$ cat src/rtl/tm_pkg.sv
// Shared definitions for the master-side credit traffic manager.
//   TM_ORDERED / TM_UNORDERED : values for the ORDERED parameter
//   tm_pack_entry             : builds a FIFO entry {data, vc, dest, slave}
package tm_pkg;

  localparam int TM_ORDERED   = 1;
  localparam int TM_UNORDERED = 0;

  // Widest entry the packing helper can build. Callers zero-extend each
  // field to this width and cast the result back to their entry width.
  localparam int TM_PACK_W = 128;

  function automatic logic [TM_PACK_W-1:0] tm_pack_entry(
    input logic [TM_PACK_W-1:0] data,
    input logic [TM_PACK_W-1:0] vc,
    input logic [TM_PACK_W-1:0] dest,
    input logic [TM_PACK_W-1:0] slave,
    input int                   vc_w,
    input int                   dest_w,
    input int                   slave_w
  );
    return (data << (vc_w + dest_w + slave_w)) |
           (vc   << (dest_w + slave_w))         |
           (dest << slave_w)                    |
           slave;
  endfunction

endpackage

$ cat src/rtl/tm_sync_fifo.sv
// Synchronous FIFO with registered count and wrapping pointers.
//   push/din    : write an entry (ignored when full)
//   pop         : drop the head entry (ignored when empty)
//   head        : entry at the read pointer
//   count       : number of stored entries
//   full/empty  : derived from count
// DEPTH must be a power of 2 so the pointers wrap naturally.
module tm_sync_fifo #(
  parameter int WIDTH = 8,
  parameter int DEPTH = 4,
  parameter int CNT_W = $clog2(DEPTH + 1)
) (
  input  logic             clk,
  input  logic             rst,
  input  logic             push,
  input  logic [WIDTH-1:0] din,
  input  logic             pop,
  output logic [WIDTH-1:0] head,
  output logic [CNT_W-1:0] count,
  output logic             full,
  output logic             empty
);

  localparam int PTR_W = $clog2(DEPTH);

  logic [WIDTH-1:0] mem [DEPTH];
  logic [PTR_W-1:0] wr_ptr;
  logic [PTR_W-1:0] rd_ptr;
  logic             push_ok;
  logic             pop_ok;

  assign full    = (count == CNT_W'(DEPTH));
  assign empty   = (count == '0);
  assign push_ok = push & ~full;
  assign pop_ok  = pop & ~empty;
  assign head    = mem[rd_ptr];

  always_ff @(posedge clk) begin
    if (rst) begin
      wr_ptr <= '0;
      rd_ptr <= '0;
      count  <= '0;
    end else begin
      if (push_ok) wr_ptr <= wr_ptr + PTR_W'(1);
      if (pop_ok)  rd_ptr <= rd_ptr + PTR_W'(1);
      if (push_ok && !pop_ok)      count <= count + CNT_W'(1);
      else if (pop_ok && !push_ok) count <= count - CNT_W'(1);
    end
  end

  // Storage is not reset; the count alone decides what is valid.
  always_ff @(posedge clk) begin
    if (push_ok) mem[wr_ptr] <= din;
  end

endmodule

$ cat src/rtl/tm_master_multislave_pc.sv
// Credit-based traffic manager between a master bundle and the NoC send port.
//   send_*_in        : request from the master (accepted when send_ready_out)
//   send_slave_in    : slave index whose credit pool the request consumes
//   send_*_out       : registered one-cycle flit towards the NoC
//   send_ready_in    : NoC accepts a flit this cycle
//   receive_valid/receive_slave : reply returned, gives back one credit
//   outstanding_total: sum of all per-slave counters
//   credit_err       : sticky; return underflow or illegal slave index
module tm_master_multislave_pc
  import tm_pkg::*;
#(
  parameter int NUM_SLAVES       = 4,
  parameter int NUM_CREDITS      = 8,
  parameter int ADDRESS_WIDTH    = 4,
  parameter int VC_ADDRESS_WIDTH = 2,
  parameter int WIDTH_DATA       = 36,
  parameter int FIFO_DEPTH       = 4,
  parameter int ORDERED          = TM_ORDERED,
  parameter int SLAVE_W          = $clog2(NUM_SLAVES)
) (
  input  logic                        clk,
  input  logic                        rst,
  input  logic                        send_valid_in,
  output logic                        send_ready_out,
  input  logic [WIDTH_DATA-1:0]       send_data_in,
  input  logic [ADDRESS_WIDTH-1:0]    send_dest_in,
  input  logic [VC_ADDRESS_WIDTH-1:0] send_vc_in,
  input  logic [SLAVE_W-1:0]          send_slave_in,
  output logic                        send_valid_out,
  output logic [WIDTH_DATA-1:0]       send_data_out,
  output logic [ADDRESS_WIDTH-1:0]    send_dest_out,
  output logic [VC_ADDRESS_WIDTH-1:0] send_vc_out,
  input  logic                        send_ready_in,
  input  logic                        receive_valid,
  input  logic [SLAVE_W-1:0]          receive_slave,
  output logic [$clog2(NUM_SLAVES*NUM_CREDITS+1)-1:0] outstanding_total,
  output logic                        credit_err
);

  localparam int CNT_W   = $clog2(NUM_CREDITS + 1);
  localparam int TOT_W   = $clog2(NUM_SLAVES * NUM_CREDITS + 1);
  localparam int DST_W   = VC_ADDRESS_WIDTH + ADDRESS_WIDTH;
  localparam int ENTRY_W = WIDTH_DATA + DST_W + SLAVE_W;
  localparam int FCNT_W  = $clog2(FIFO_DEPTH + 1);

  localparam logic [SLAVE_W:0] NS_LIM   = (SLAVE_W + 1)'(NUM_SLAVES);
  localparam logic [CNT_W-1:0] CRED_MAX = CNT_W'(NUM_CREDITS);

  logic [ENTRY_W-1:0]          fifo_din;
  logic [ENTRY_W-1:0]          head;
  logic [FCNT_W-1:0]           fifo_count;
  logic                        fifo_full;
  logic                        fifo_empty;
  logic                        push;

  logic [SLAVE_W-1:0]          head_slave;
  logic [ADDRESS_WIDTH-1:0]    head_dest;
  logic [VC_ADDRESS_WIDTH-1:0] head_vc;
  logic [WIDTH_DATA-1:0]       head_data;

  logic [CNT_W-1:0]            cnt [NUM_SLAVES];
  logic [DST_W-1:0]            last_dst;

  logic                        head_idx_ok;
  logic                        rx_idx_ok;
  logic [CNT_W-1:0]            head_cnt;
  logic [CNT_W-1:0]            rx_cnt;
  logic                        order_ok;
  logic                        launch;
  logic                        ret_ok;
  logic                        err_evt;
  logic [NUM_SLAVES-1:0]       inc_vec;
  logic [NUM_SLAVES-1:0]       dec_vec;

  assign fifo_din = ENTRY_W'(tm_pack_entry(TM_PACK_W'(send_data_in), TM_PACK_W'(send_vc_in),
                                           TM_PACK_W'(send_dest_in), TM_PACK_W'(send_slave_in),
                                           VC_ADDRESS_WIDTH, ADDRESS_WIDTH, SLAVE_W));

  assign send_ready_out = (fifo_count != FCNT_W'(FIFO_DEPTH));
  assign push           = send_valid_in & ~fifo_full;

  tm_sync_fifo #(
    .WIDTH (ENTRY_W),
    .DEPTH (FIFO_DEPTH),
    .CNT_W (FCNT_W)
  ) u_fifo (
    .clk   (clk),
    .rst   (rst),
    .push  (push),
    .din   (fifo_din),
    .pop   (launch),
    .head  (head),
    .count (fifo_count),
    .full  (fifo_full),
    .empty (fifo_empty)
  );

  assign head_slave = head[SLAVE_W-1:0];
  assign head_dest  = head[SLAVE_W +: ADDRESS_WIDTH];
  assign head_vc    = head[SLAVE_W + ADDRESS_WIDTH +: VC_ADDRESS_WIDTH];
  assign head_data  = head[ENTRY_W-1 -: WIDTH_DATA];

  // Eligibility and credit returns look only at registered counters, so a
  // return never opens a launch in the same cycle.
  always_comb begin
    head_idx_ok = ({1'b0, head_slave} < NS_LIM);
    rx_idx_ok   = ({1'b0, receive_slave} < NS_LIM);
    head_cnt    = head_idx_ok ? cnt[head_slave] : '0;
    rx_cnt      = rx_idx_ok ? cnt[receive_slave] : '0;
    order_ok    = (ORDERED == TM_UNORDERED) ||
                  ({head_vc, head_dest} == last_dst) ||
                  (outstanding_total == '0);
    launch      = !fifo_empty && send_ready_in && head_idx_ok &&
                  (head_cnt < CRED_MAX) && order_ok;
    ret_ok      = receive_valid && rx_idx_ok && (rx_cnt != '0);
    // A head with an illegal slave index never launches and flags forever.
    err_evt     = (receive_valid && !ret_ok) || (!fifo_empty && !head_idx_ok);
    inc_vec     = '0;
    dec_vec     = '0;
    for (int s = 0; s < NUM_SLAVES; s++) begin
      inc_vec[s] = launch && (head_slave == SLAVE_W'(s));
      dec_vec[s] = ret_ok && (receive_slave == SLAVE_W'(s));
    end
  end

  always_ff @(posedge clk) begin
    if (rst) begin
      send_valid_out    <= 1'b0;
      send_data_out     <= '0;
      send_dest_out     <= '0;
      send_vc_out       <= '0;
      last_dst          <= '0;
      outstanding_total <= '0;
      credit_err        <= 1'b0;
      for (int s = 0; s < NUM_SLAVES; s++) cnt[s] <= '0;
    end else begin
      send_valid_out <= launch;
      send_data_out  <= launch ? head_data : '0;
      send_dest_out  <= launch ? head_dest : '0;
      send_vc_out    <= launch ? head_vc   : '0;
      if (launch) last_dst <= {head_vc, head_dest};
      for (int s = 0; s < NUM_SLAVES; s++) begin
        if (inc_vec[s] && !dec_vec[s])      cnt[s] <= cnt[s] + CNT_W'(1);
        else if (dec_vec[s] && !inc_vec[s]) cnt[s] <= cnt[s] - CNT_W'(1);
      end
      if (launch && !ret_ok)      outstanding_total <= outstanding_total + TOT_W'(1);
      else if (ret_ok && !launch) outstanding_total <= outstanding_total - TOT_W'(1);
      if (err_evt) credit_err <= 1'b1;
    end
  end

endmodule

$ cat config.mk
export PLATFORM = asap7
export DESIGN_NAME = tm_master_multislave_pc
export DESIGN_NICKNAME = d
export VERILOG_FILES = /design/src/rtl/tm_pkg.sv /design/src/rtl/tm_sync_fifo.sv /design/src/rtl/tm_master_multislave_pc.sv
export SDC_FILE = /design/constraint.sdc
export NUM_CORES = 1
export LEC_CHECK = 0
export BUFFER_PORTS_ARGS = -buffer_cell BUFx2_ASAP7_75t_R
export CAP_MARGIN = 25
export CORE_MARGIN = 1
export CORE_UTILIZATION = 55
export CORNER = TC
export CTS_BUF_LIST = BUFx4_ASAP7_75t_R BUFx8_ASAP7_75t_R BUFx16f_ASAP7_75t_R
export DETAILED_ROUTE_END_ITERATION = 10
export GPL_TIMING_DRIVEN = 0
export PLACE_DENSITY_LB_ADDON = 0.08
export SETUP_SLACK_MARGIN = 50.0
export SYNTH_ARGS = -nofsm -noshare
export SYNTH_HDL_FRONTEND = slang
export SYNTH_SLANG_ARGS = --single-unit
$ cat constraint.sdc
# times in ps, capacitances in fF
create_clock -name clk -period 572 [get_ports clk]
set_input_delay 114.4 -clock clk [delete_from_list [all_inputs] [get_ports clk]]
set_output_delay 114.4 -clock clk [all_outputs]
set_load 3 [all_outputs]
# After elaboration in Yosys (flattened, before gate mapping)
# Memories as Yosys holds them, arrays and structs flattened. A register that Yosys moved wholly into a read port is not among the register bits.
# Cells that the tools add are included.
# word_totals
ff_bits	63
mem_count	2
ram_bits	192
# memory_table
memory	words	width	read_ports	rd_ports_with_merged_regs	wr	line_no	rtl
u_fifo.mem	4	44	1	1	1	tm_sync_fifo.sv:26	logic [WIDTH-1:0] mem [DEPTH];
cnt	4	4	6	0	4	tm_master_multislave_pc.sv:61	logic [CNT_W-1:0] cnt [NUM_SLAVES];
# classes
muxes	46
order_cmp	1
addsub	14
bitwise	17
eq_ne	9
reduce_logical	47
# ops
op	count
bitwise OR 44 x 2 -> 44 bit	1
bitwise OR 44 x 6 -> 44 bit	1
bitwise OR 44 x 8 -> 44 bit	1
two-way mux 1 bit	32
two-way mux 4 bit	8
logical AND 1 bit	25
adder 4 x 1 -> 4 bit, second input constant	4
subtractor 4 x 1 -> 4 bit, second input constant	4
logical NOT 1 bit	13
two-way mux 6 bit	2
equality test 2 bit, second input constant	4
bitwise OR 1 bit	8
adder 6 x 1 -> 6 bit, second input constant	1
equality test 6 bit	1
logical NOT 6 bit	1
two-way mux 3 bit	2
subtractor 6 x 1 -> 6 bit, second input constant	1
adder 2 x 1 -> 2 bit, second input constant	2
equality test 2 x 1 -> 1 bit, second input constant	2
logical NOT 2 bit	2
< comparator 4 bit, second input constant	1
two-way mux 2 bit	2
nonzero test 2 bit	2
nonzero test 4 bit	1
9 further kinds	13

# Longest topological paths before layout
# Gate-level depths: netlist of run 1.
# logic_depth
depth_word	13
ltp_mapped	15

# Hierarchy
# Synthesis of run 1 repeated with hierarchy kept, for this count alone.
# unflattened
hier_cells	1339
hier_area_um2	171.067
# by_module_without_submodules
mod	n_inst	cells_per_inst	area_each_um2	seq_area_each_um2
tm_sync_fifo	1	967	122.778	53.946
tm_master_multislave_pc	1	372	48.289	20.995

# Least setup slack after synthesis of run 1
# Ideal clock, no wire load.
# synth_path
path_type	register to register
start	reg (tool-made name)
end	mem cnt[2][2] in the netlist's numbering
period_less_slack_ps	499.2
slack_ps	72.8
t_arrival_ps	482.0
path_stages_with_launch	16
path_cell_list	DFFHQNx1 > BUFx12f > BUFx12f > OA211x2 > OR3x1 > AO211x2 > OR5x1 > BUFx3 > AO21x1 > BUFx6f > OA211x2 > FAx1 > AO211x2 > OAI22x1 > XNOR2x2 > AND2x2
# synth_lines
element	line_no
end, declared	tm_master_multislave_pc.sv:61

==> results of run 1 <==
per-stage QoR:
| step | cells | total power, mW |
|---|---|---|
| detailed placement | 1531 | 1.89 |
| finish | 1593 | 2.32 |
| global placement | 1531 | 1.88 |
| global route | 1593 | 2.40 |
| CTS | 1589 | 2.33 |
| floorplan | 1302 | 1.78 |
layout by cell type (no fill, tap or decap), drive strengths merged, types with 5 or more instances in the layout:
cell type and instances:
NAND2 102, OA211 90, INV 173, AO211 5
OAI21 12, DFFHQN 257, AO21 191, XNOR2 16
BUF 239, OR4 6, AOI21 11, AND2 25
NOR2 191, AND3 23, OR3 13, AOI211 8
OA21 52, AND5 5, XOR2 5, OR2 12
power by group through the flow:
stage / Sequential, mW / Clock (mW) / Combinational [mW]
floorplan: 1.05 / 0 / 0.726
global placement: 1.06 / 0 / 0.818
detailed placement: 1.07 / 0 / 0.823
CTS: 1.05 / 0.443 / 0.835
global route: 1.06 / 0.460 / 0.882
finish: 1.05 / 0.439 / 0.837
per-layer routing:
| metal | vias to the layer above | share of wire | track usage |
|---|---|---|---|
| M1 | 4539 | - | - |
| M2 | 6049 | 0.42 | 0.255 |
| M3 | 508 | 0.48 | 0.216 |
| M4 | 116 | 0.071 | 0.0210 |
| M5 | 0 | 0.038 | 0.0272 |
| M6 | 0 | 0 | 0 |
| M7 | - | 0 | 0 |
path summary, 6_finish.rpt:
path | end | slack [ps] | depth (start not counted)
worst max-delay path | cnt[2][2] | 53 | 16
worst min-delay path | u_fifo.mem[1][21] | 35 | 2
worst max register to register | cnt[2][2] | 53 | 16
worst min register to register | last_dst[0] | 52 | 1
what timing repair did:
action                     in CTS  in global routing
setup endpoints to repair       1                  2
pin swaps                       4                  8
setup buffers                   5                  4
gates resized for setup         3                  4
gates cloned                    0                  0
worst register-to-register path, delay by kind of cell (launching register included):
| family | cells | stage delay, ps |
|---|---|---|
| compound gates | 6 | 176 |
| xor+xnor | 1 | 31 |
| fa+ha+maj | 1 | 34 |
| buf+inv | 4 | 95 |
| flops | 1 | 58 |
| simple gates | 4 | 112 |
cells by family (layout without fill, tap and decap cells):
logic type	after synthesis	in the layout	share of synthesized area
AO/OA/AOI/OAI	380	380	0.236
buffers and inverters	249	412	0.0823
XOR/XNOR	21	21	0.0201
flip-flops	257	257	0.447
AND/OR/NAND/NOR	391	391	0.210
adder cells (fa/ha/maj)	4	4	0.00487
flip-flops by register name, summed over array words and instances (netlist names), named ones only:
| register | count |
|---|---|
| send_data_out | 36 |
| cnt | 16 |
| credit_err | 1 |
| u_fifo.count | 3 |
| u_fifo.rd_ptr | 2 |
| u_fifo.wr_ptr | 2 |
| send_valid_out | 1 |
| last_dst | 6 |
| send_vc_out | 2 |
| outstanding_total | 6 |
| u_fifo.mem | 176 |
| send_dest_out | 4 |
cell type report:
cell class,instances,share of cell area
plain buffers,80,0.0337
clock buffers,49,0.0407
clock inverters,4,0.00155
inverters,169,0.0397
multi-input cells,796,0.420
flip-flops and latches,257,0.400
well taps,128,0.0199
repair buffers,110,0.0445
==> metrics.txt, run 1 <==
Port Buffer Count=101; pwr dens=12,400 nW/um^2; core region area=300 sq um; RSZ-0062 raised after global routing=true; Clock transition at path regs=16 ps; CP max-delay cell=DFFHQNx1; Top delay family on crit path=compound AO/OA/AOI/OAI gates; Period minus WS final=519 ps; final setup margin=52.6 ps; WP data arrival=610 ps; fill count=1,726; WS Path Type=register to register; Placed Area=179 sq um; Yosys Warn Count=1; Finished Core Util=0.624; post-synth top area share=0.447; DR vias=11,200; period utilisation layout=0.908; hold_sp=send_data_in[13]; Avg WL per Cell=2.11 um; largest net degree at the start of global routing=17; sequential-to-total area share from yosys stat=0.447; die width=19.5 um; Initial Util=0.558; Max IR drop VDD=2.77 mV; Static Leak=164 nW; M2 WL=1.40 mm; syn_nets=1,357; #FFs+latches synth=257; GRT Total Usage=0.107; fin area=188 sq um; Total Die Area=378 sq um; hold slack final=34.8 ps; status=completed; CP Cell Sequence=BUFx12, BUFx6f, NAND2x1, OA211x2, OR3x1, AO211x2, OR5x1, BUFx3, AO21x2, BUFx6f, OA211x2, FAx1, AO211x2, OAI22x1, XNOR2x2, AND2x2; final setup fails=0; # IOs=102; M3 Wirelength=1.60 mm; Num CTS Buffers=31; Cells after Synth=1,302; Hold Path Class=input port to register; CTS Hold Bufs=0; Crit path required time=663 ps; placer congestion estimate=0.551; post-DP HPWL=2.35 mm; main flop type after synthesis=DFFHQNx1; Async S/R FF share, synth=0; DP Worst Slack=34.1 ps; share of post-route cells with drive strength above 1=0.313; vias per cell=7.04; sequential share of power=0.451; Clock Skew=9.14 ps; Slew @ Worst Pin=74.9 ps; Highest Clock Rate=1930 MHz; WL M4=239 um; Antenna Cells=0; clk root buf=BUFx4; # nets final=1,500; Hold Fails Final Rpt=0; Synth Area per Inst=0.129 sq um; first-pass GRT wire length=5.29 mm; Synth cell types=40; die height=19.5 um; clock buffer depth=3; post-route ant nets=0; max-cap violations=0; DRT Pass-1 Iters=4; Final Max Slew Viols=0; Area Growth Syn to Fin=11.9%; Post-synth top cells=257 x DFFHQNx1, 191 x NOR2x1, 190 x AO21x1, 167 x INVx1, 102 x NAND2x1; Synth area leader=DFFHQNx1; Skew-Pair Late Insertion Delay=105 ps; maximum fanout along the worst path=8; CP startpoint kind=register; setup TNS=0 ps; gr ovfl total=0; Int Power=1.61 mW; footprint of the multi-input gates=78.8 sq um; drc violations=0; vias in the first global route=10,500; Rows=64; count leader, synth=DFFHQNx1; NetSw=717 uW; Worst Setup End Kind=register; sw frac=0.308; Buf+Inv Stages, Crit Path=4; CTS H-tree depth=1; final WL=3.37 mm; Synth Cell Area=168 sq um; Sink Count=257; Synth area leaders=DFFHQNx1 45%, NOR2x1 10%, AO21x1 9.9%, OA211x2 6.3%, NAND2x1 5.3%; Rel. slew slack=0.766; initial DRC count=254; clock power share=0.189; power share of the combinational group=0.360; Crit path largest cell delay=58 ps; Register Area=74.9 sq um; CTS tree=built
Power figures use the tool's default switching activity.
==> inputs of run 2 (changes only) <==
--- a/config.mk
+++ b/config.mk
@@ -8,7 +8,7 @@
 export BUFFER_PORTS_ARGS = -buffer_cell BUFx2_ASAP7_75t_R
 export CAP_MARGIN = 25
 export CORE_MARGIN = 1
-export CORE_UTILIZATION = 55
+export CORE_UTILIZATION = 40
 export CORNER = TC
 export CTS_BUF_LIST = BUFx4_ASAP7_75t_R BUFx8_ASAP7_75t_R BUFx16f_ASAP7_75t_R
 export DETAILED_ROUTE_END_ITERATION = 10
==> constraint.sdc (replaced) <==
# times in ps, capacitances in fF
create_clock -name clk -period 670 [get_ports clk]
set_input_delay 134 -clock clk [delete_from_list [all_inputs] [get_ports clk]]
set_output_delay 134 -clock clk [all_outputs]
set_load 3 [all_outputs]
==> run 2 against run 1 <==
  * Critical path type unchanged
  * Maximum frequency decreased by 3.2%
  * Total power decreased by 14%
  * Highest routed layer unchanged
  * Count of clock-buffer cells in the layout increased by 7
==> metrics.txt, run 2 (same netlist as run 1, synthesis figures left out) <==
die height=22.5 um (was 19.5 um); initial DRC count=210 (was 254); Static Leak=163 nW (was 164 nW); Non-Filler Instances=1,611 (was 1,593); largest net degree at the start of global routing=12 (was 17); largest registers=u_fifo.mem x176, send_data_out x36, cnt x16 (unchanged); Post-CTS Setup Inserts=0 (was 5); setup TNS=0 ps (unchanged); clock buffer depth=3 (unchanged); max-cap violations=0 (unchanged); CTS Hold Bufs=0 (unchanged); Total Die Area=505 sq um (was 378 sq um); CTS H-tree depth=2 (was 1); first-pass GRT wire length=5.62 mm (was 5.29 mm); CP max-delay cell=DFFHQNx1 (unchanged); RSZ-0062 raised after global routing=false (was true); # nets final=1,494 (was 1,500); pwr dens=10,700 nW/um^2 (was 12,400 nW/um^2); drc violations=0 (unchanged); Avg WL per Cell=2.31 um (was 2.11 um); die width=22.5 um (was 19.5 um); vias in the first global route=10,200 (was 10,500); # IOs=102 (unchanged); Max IR drop VDD=2.38 mV (was 2.77 mV); clock power share=0.203 (was 0.189); Slew @ Worst Pin=77.5 ps (was 74.9 ps); GRT Total Usage=0.0886 (was 0.107); WP data arrival=618 ps (was 610 ps); Hold Path Class=register to register (was input port to register); share of post-route cells with drive strength above 1=0.309 (was 0.313); post-DP HPWL=2.57 mm (was 2.35 mm); final WL=3.72 mm (was 3.37 mm); period utilisation layout=0.801 (was 0.908); Highest Clock Rate=1860 MHz (was 1930 MHz); Clock Skew=6.69 ps (was 9.14 ps); Area Growth Syn to Fin=12.2% (was 11.9%); DP Worst Slack=136 ps (was 34.1 ps); Period minus WS final=536 ps (was 519 ps); most frequent cells in the layout=257 x DFFHQNx1, 191 x NOR2x1, 190 x AO21x1, 175 x BUFx2, 167 x INVx1 (was 257 x DFFHQNx1, 191 x NOR2x1, 188 x AO21x1, 175 x BUFx2, 166 x INVx1); clk root buf=BUFx4 (unchanged); Crit path largest cell delay=62 ps (was 58 ps); Antenna Cells=0 (unchanged); maximum fanout along the worst path=10 (was 8); post-CTS sizing=0 (was 3); Skew-Pair Late Insertion Delay=97 ps (was 105 ps); fin area=188 sq um (about the same); Largest register FFs=176 (unchanged); most common cell after layout, fill and taps aside=DFFHQNx1 (unchanged); CP startpoint kind=register (unchanged); core region area=413 sq um (was 300 sq um); placer congestion estimate=0.547 (was 0.551); post-route ant nets=0 (unchanged); Hold Fails Final Rpt=0 (unchanged); Initial Util=0.405 (was 0.558); CP Cell Sequence=BUFx2, AND2x2, AOI21x1, AO21x1, XNOR2x2, OR5x1, BUFx3, AO21x1, BUFx6f, OA211x2, FAx1, AO211x2, OAI22x1, XNOR2x2, AND2x2 (was BUFx12, BUFx6f, NAND2x1, OA211x2, OR3x1, AO211x2, OR5x1, BUFx3, AO21x2, BUFx6f, OA211x2, FAx1, AO211x2, OAI22x1, XNOR2x2, AND2x2); status=completed (unchanged); DR vias=11,200 (about the same); Port Buffer Count=101 (unchanged); Placed Area=179 sq um (about the same); Sink Count=257 (unchanged); DP Cell Count=1,553 (was 1,531); fill count=2,205 (was 1,726); gr ovfl total=0 (unchanged); Final Max Slew Viols=0 (unchanged); Biggest register=u_fifo.mem (unchanged); DRT Pass-1 Iters=4 (unchanged); hold slack final=52.0 ps (was 34.8 ps); Crit path required time=752 ps (was 663 ps); power share of the combinational group=0.352 (was 0.360); final setup fails=0 (unchanged); NetSw=617 uW (was 717 uW); R2R Setup Slk=134 ps (was 53 ps); vias per cell=6.95 (was 7.04); Rows=75 (was 64); CTS tree=built (unchanged); Num CTS Buffers=34 (was 31); final setup margin=134 ps (was 52.6 ps); WS Path Type=register to register (unchanged); Worst Setup End Kind=register (unchanged); Int Power=1.39 mW (was 1.61 mW); Clock transition at path regs=15 ps (was 16 ps); Rel. slew slack=0.758 (was 0.766); sw frac=0.307 (was 0.308); sequential share of power=0.445 (was 0.451)
[run 2: cell types whose count changed in the layout (fill, tap and decap cells not counted), sizes merged]
cell  previous run  this run
INV            173       171
BUF            239       237
[run 2: through the flow]
step	util	total power, mW
after detailed placement	0.434	1.62
after floorplan	-	1.52
after CTS	0.455	2.02
after global placement	0.434	1.61
after global routing	0.455	2.08
final	0.455	2.01
[run 2: power by group through the flow]
stage | clock network, mW | logic [mW] | registers, mW
floorplan | 0 | 0.620 | 0.899
global placement | 0 | 0.705 | 0.910
detailed placement | 0 | 0.706 | 0.910
CTS | 0.413 | 0.710 | 0.896
global route | 0.429 | 0.746 | 0.905
finish | 0.408 | 0.708 | 0.895
[run 2: worst max-delay path: cells and delay by family, from the launching register on]
family	cells	cell delay [ps]
and+or+nand+nor	3	93
AOI/OAI and AO/OA	6	161
DFF	1	62
adders and majority gates	1	33
xor gates and xnor gates	2	71
buffers and inverters	3	94
[run 2: area by class of cell]
| class | count | area, sq um | area share |
|---|---|---|---|
| clock inverters | 2 | 0.146 | 0.000775 |
| flip-flops and latches | 257 | 74.9 | 0.399 |
| clock buffers | 56 | 8.63 | 0.0459 |
| inverters | 169 | 7.44 | 0.0395 |
| repair buffers | 101 | 7.36 | 0.0392 |
| multi-input cells | 796 | 78.8 | 0.419 |
| well taps | 150 | 4.37 | 0.0233 |
| plain buffers | 80 | 6.36 | 0.0338 |
[run 2: worst paths after layout]
kind	startpoint	end	cells after the start
hold / removal	last_dst[0]	last_dst[0]	1
setup reg to reg	register	cnt[2][2]	15
setup / recovery	register	cnt[2][2]	15
hold reg to reg	last_dst[0]	last_dst[0]	1
[run 2: metal layers]
layer	global-route usage	routed length, um
M3	0.172	1720
M5	0.0276	144
M4	0.0233	250
M2	0.210	1610
M7	0	0
M6	0	0
==> inputs of run 3 (changes only) <==
==> constraint.sdc (replaced) <==
# times in ps, capacitances in fF
create_clock -name clk -period 555 [get_ports clk]
set_input_delay 111 -clock clk [delete_from_list [all_inputs] [get_ports clk]]
set_output_delay 111 -clock clk [all_outputs]
set_load 3 [all_outputs]
==> run 3 against run 2 <==
  * Utilization rose by 0.43 points
  * Sequential share of layout area decreased by 0.37 points
  * First-iteration DRC count shrank 1.4%
  * Non-clock buffer count is 16 higher
  * Worst setup slack worse by 86 ps
  * Clock power rose by 21%
  * Cell count is 0.99% higher
  * Final area grew 0.95%
  * Count of clock-buffer cells in the layout is the same
  * Maximum frequency grew 5.8%
  * Register-to-register slack worse by 86 ps
==> metrics.txt, run 3 (same netlist as run 1, synthesis figures left out) <==
die height=22.5 um (unchanged); most frequent cells in the layout=257 x DFFHQNx1, 191 x NOR2x1, 185 x AO21x1, 174 x BUFx2, 166 x INVx1 (was 257 x DFFHQNx1, 191 x NOR2x1, 190 x AO21x1, 175 x BUFx2, 167 x INVx1); CTS H-tree depth=2 (unchanged); post-route ant nets=0 (unchanged); Hold Path Class=input port to register (was register to register); # IOs=102 (unchanged); Max IR drop VDD=2.83 mV (was 2.38 mV); most common cell after layout, fill and taps aside=DFFHQNx1 (unchanged); drc violations=0 (unchanged); DP Worst Slack=21.3 ps (was 136 ps); first-pass GRT wire length=5.65 mm (was 5.62 mm); Area Growth Syn to Fin=13.3% (was 12.2%); status=completed (unchanged); Slew @ Worst Pin=77.6 ps (was 77.5 ps); setup TNS=0 ps (unchanged); DR vias=11,300 (was 11,200); fill count=2,218 (was 2,205); Buf+Inv Stages, Crit Path=4 (was 3); DRT Pass-1 Iters=4 (unchanged); pwr dens=12,900 nW/um^2 (was 10,700 nW/um^2); maximum fanout along the worst path=6 (was 10); placer congestion estimate=0.547 (unchanged); Sink Count=257 (unchanged); GRT Total Usage=0.0892 (was 0.0886); CP max-delay cell=DFFHQNx1 (unchanged); Total Die Area=505 sq um (unchanged); vias per cell=6.94 (was 6.95); fin area=190 sq um (was 188 sq um); Top delay family on crit path=compound AO/OA/AOI/OAI gates (unchanged); Num CTS Buffers=34 (unchanged); CTS tree=built (unchanged); Crit path required time=637 ps (was 752 ps); Final Max Slew Viols=0 (unchanged); M3 Wirelength=1.73 mm (was 1.72 mm); clk root buf=BUFx4 (unchanged); Biggest register=u_fifo.mem (unchanged); final setup fails=0 (unchanged); Avg WL per Cell=2.30 um (was 2.31 um); M2 WL=1.62 mm (was 1.61 mm); Worst Setup End Kind=register (unchanged); Clock transition at path regs=15 ps (about the same); initial DRC count=207 (was 210); max-cap violations=0 (unchanged); WS Path Type=register to register (unchanged); gr ovfl total=0 (unchanged); Hold Fails Final Rpt=0 (unchanged); Rel. slew slack=0.757 (was 0.758); Initial Util=0.405 (unchanged); WL M4=251 um (was 250 um); CP startpoint kind=register (unchanged); clock buffer depth=3 (unchanged); share of post-route cells with drive strength above 1=0.320 (was 0.309); Static Leak=167 nW (was 163 nW); largest net degree at the start of global routing=12 (unchanged); Port Buffer Count=101 (unchanged); final setup margin=47.8 ps (was 134 ps); Period minus WS final=507 ps (was 536 ps); final WL=3.74 mm (was 3.72 mm); post-DP HPWL=2.57 mm (unchanged); period utilisation layout=0.914 (was 0.801); Highest Clock Rate=1970 MHz (was 1860 MHz); RSZ-0062 raised after global routing=true (was false); vias in the first global route=10,300 (was 10,200); # nets final=1,510 (was 1,494); Placed Area=179 sq um (unchanged); Rows=75 (unchanged); Antenna Cells=0 (unchanged); total power=2.45 mW (was 2.01 mW); Largest register FFs=176 (unchanged); core region area=413 sq um (unchanged); Clock Skew=6.64 ps (was 6.69 ps); WP data arrival=589 ps (was 618 ps); CP Cell Sequence=BUFx12, BUFx12f, NAND2x1, OA211x2, OR3x1, AO211x2, OR5x1, BUFx6f, AO21x2, BUFx6f, OA211x2, FAx1, AO211x2, OAI22x1, XNOR2x2, AND2x2 (was BUFx2, AND2x2, AOI21x1, AO21x1, XNOR2x2, OR5x1, BUFx3, AO21x1, BUFx6f, OA211x2, FAx1, AO211x2, OAI22x1, XNOR2x2, AND2x2); Crit path largest cell delay=57 ps (was 62 ps); largest registers=u_fifo.mem x176, send_data_out x36, cnt x16 (unchanged); Skew-Pair Late Insertion Delay=97 ps (about the same); die width=22.5 um (unchanged)
[run 3: per-stage QoR]
step	util	instances	hold slack [ps]
3_5_place_dp	0.434	1553	52.2
3_3_place_gp	0.434	1553	52.2
4_1_cts	0.458	1623	35.0
5_1_grt	0.459	1627	32.1
6_report	0.459	1627	39.6
2_1_floorplan	-	1302	50.5
[run 3: area by class of cell]
type,instances,area [sq um],area share
buffer,80,6.40,0.0337
sequential,257,74.9,0.395
clock inverter,2,0.146,0.000768
tap,150,4.37,0.0230
clock buffer,56,8.63,0.0455
inverter,169,7.46,0.0393
multi-input combinational,796,78.9,0.416
timing repair buffer,117,9.00,0.0474
[run 3: worst paths after layout]
| kind | start | endpoint | slack, ps | depth (start not counted) |
|---|---|---|---|---|
| setup reg to reg | register | cnt[2][2] | 48 | 16 |
| setup / recovery | register | cnt[2][2] | 48 | 16 |
| hold reg to reg | last_dst[0] | last_dst[0] | 52 | 1 |
| hold / removal | send_data_in[21] | u_fifo.mem[3][29] | 40 | 2 |
[run 3: where the power goes]
part	switching [mW]	total (mW)	internal, mW	leakage [nW]
clock network	0.198	0.492	0.294	11.6
registers	0.155	1.08	0.925	58.2
logic	0.396	0.876	0.480	96.7
total	0.749	2.45	1.70	167
[run 3: layer usage]
metal	share of wire	GRT usage	vias up
M1	-	-	4562
M2	0.43	0.211	6147
M3	0.46	0.174	455
M4	0.067	0.0233	122
M5	0.038	0.0276	0
M6	0	0	0
M7	0	0	-
[run 3: timing repair]
| action | in CTS | in global routing |
|---|---|---|
| setup buffers | 12 | 4 |
| pin swaps | 6 | 5 |
| hold buffers | 0 | 0 |
| gates resized for setup | 12 | 1 |
| setup endpoints to repair | 1 | 3 |
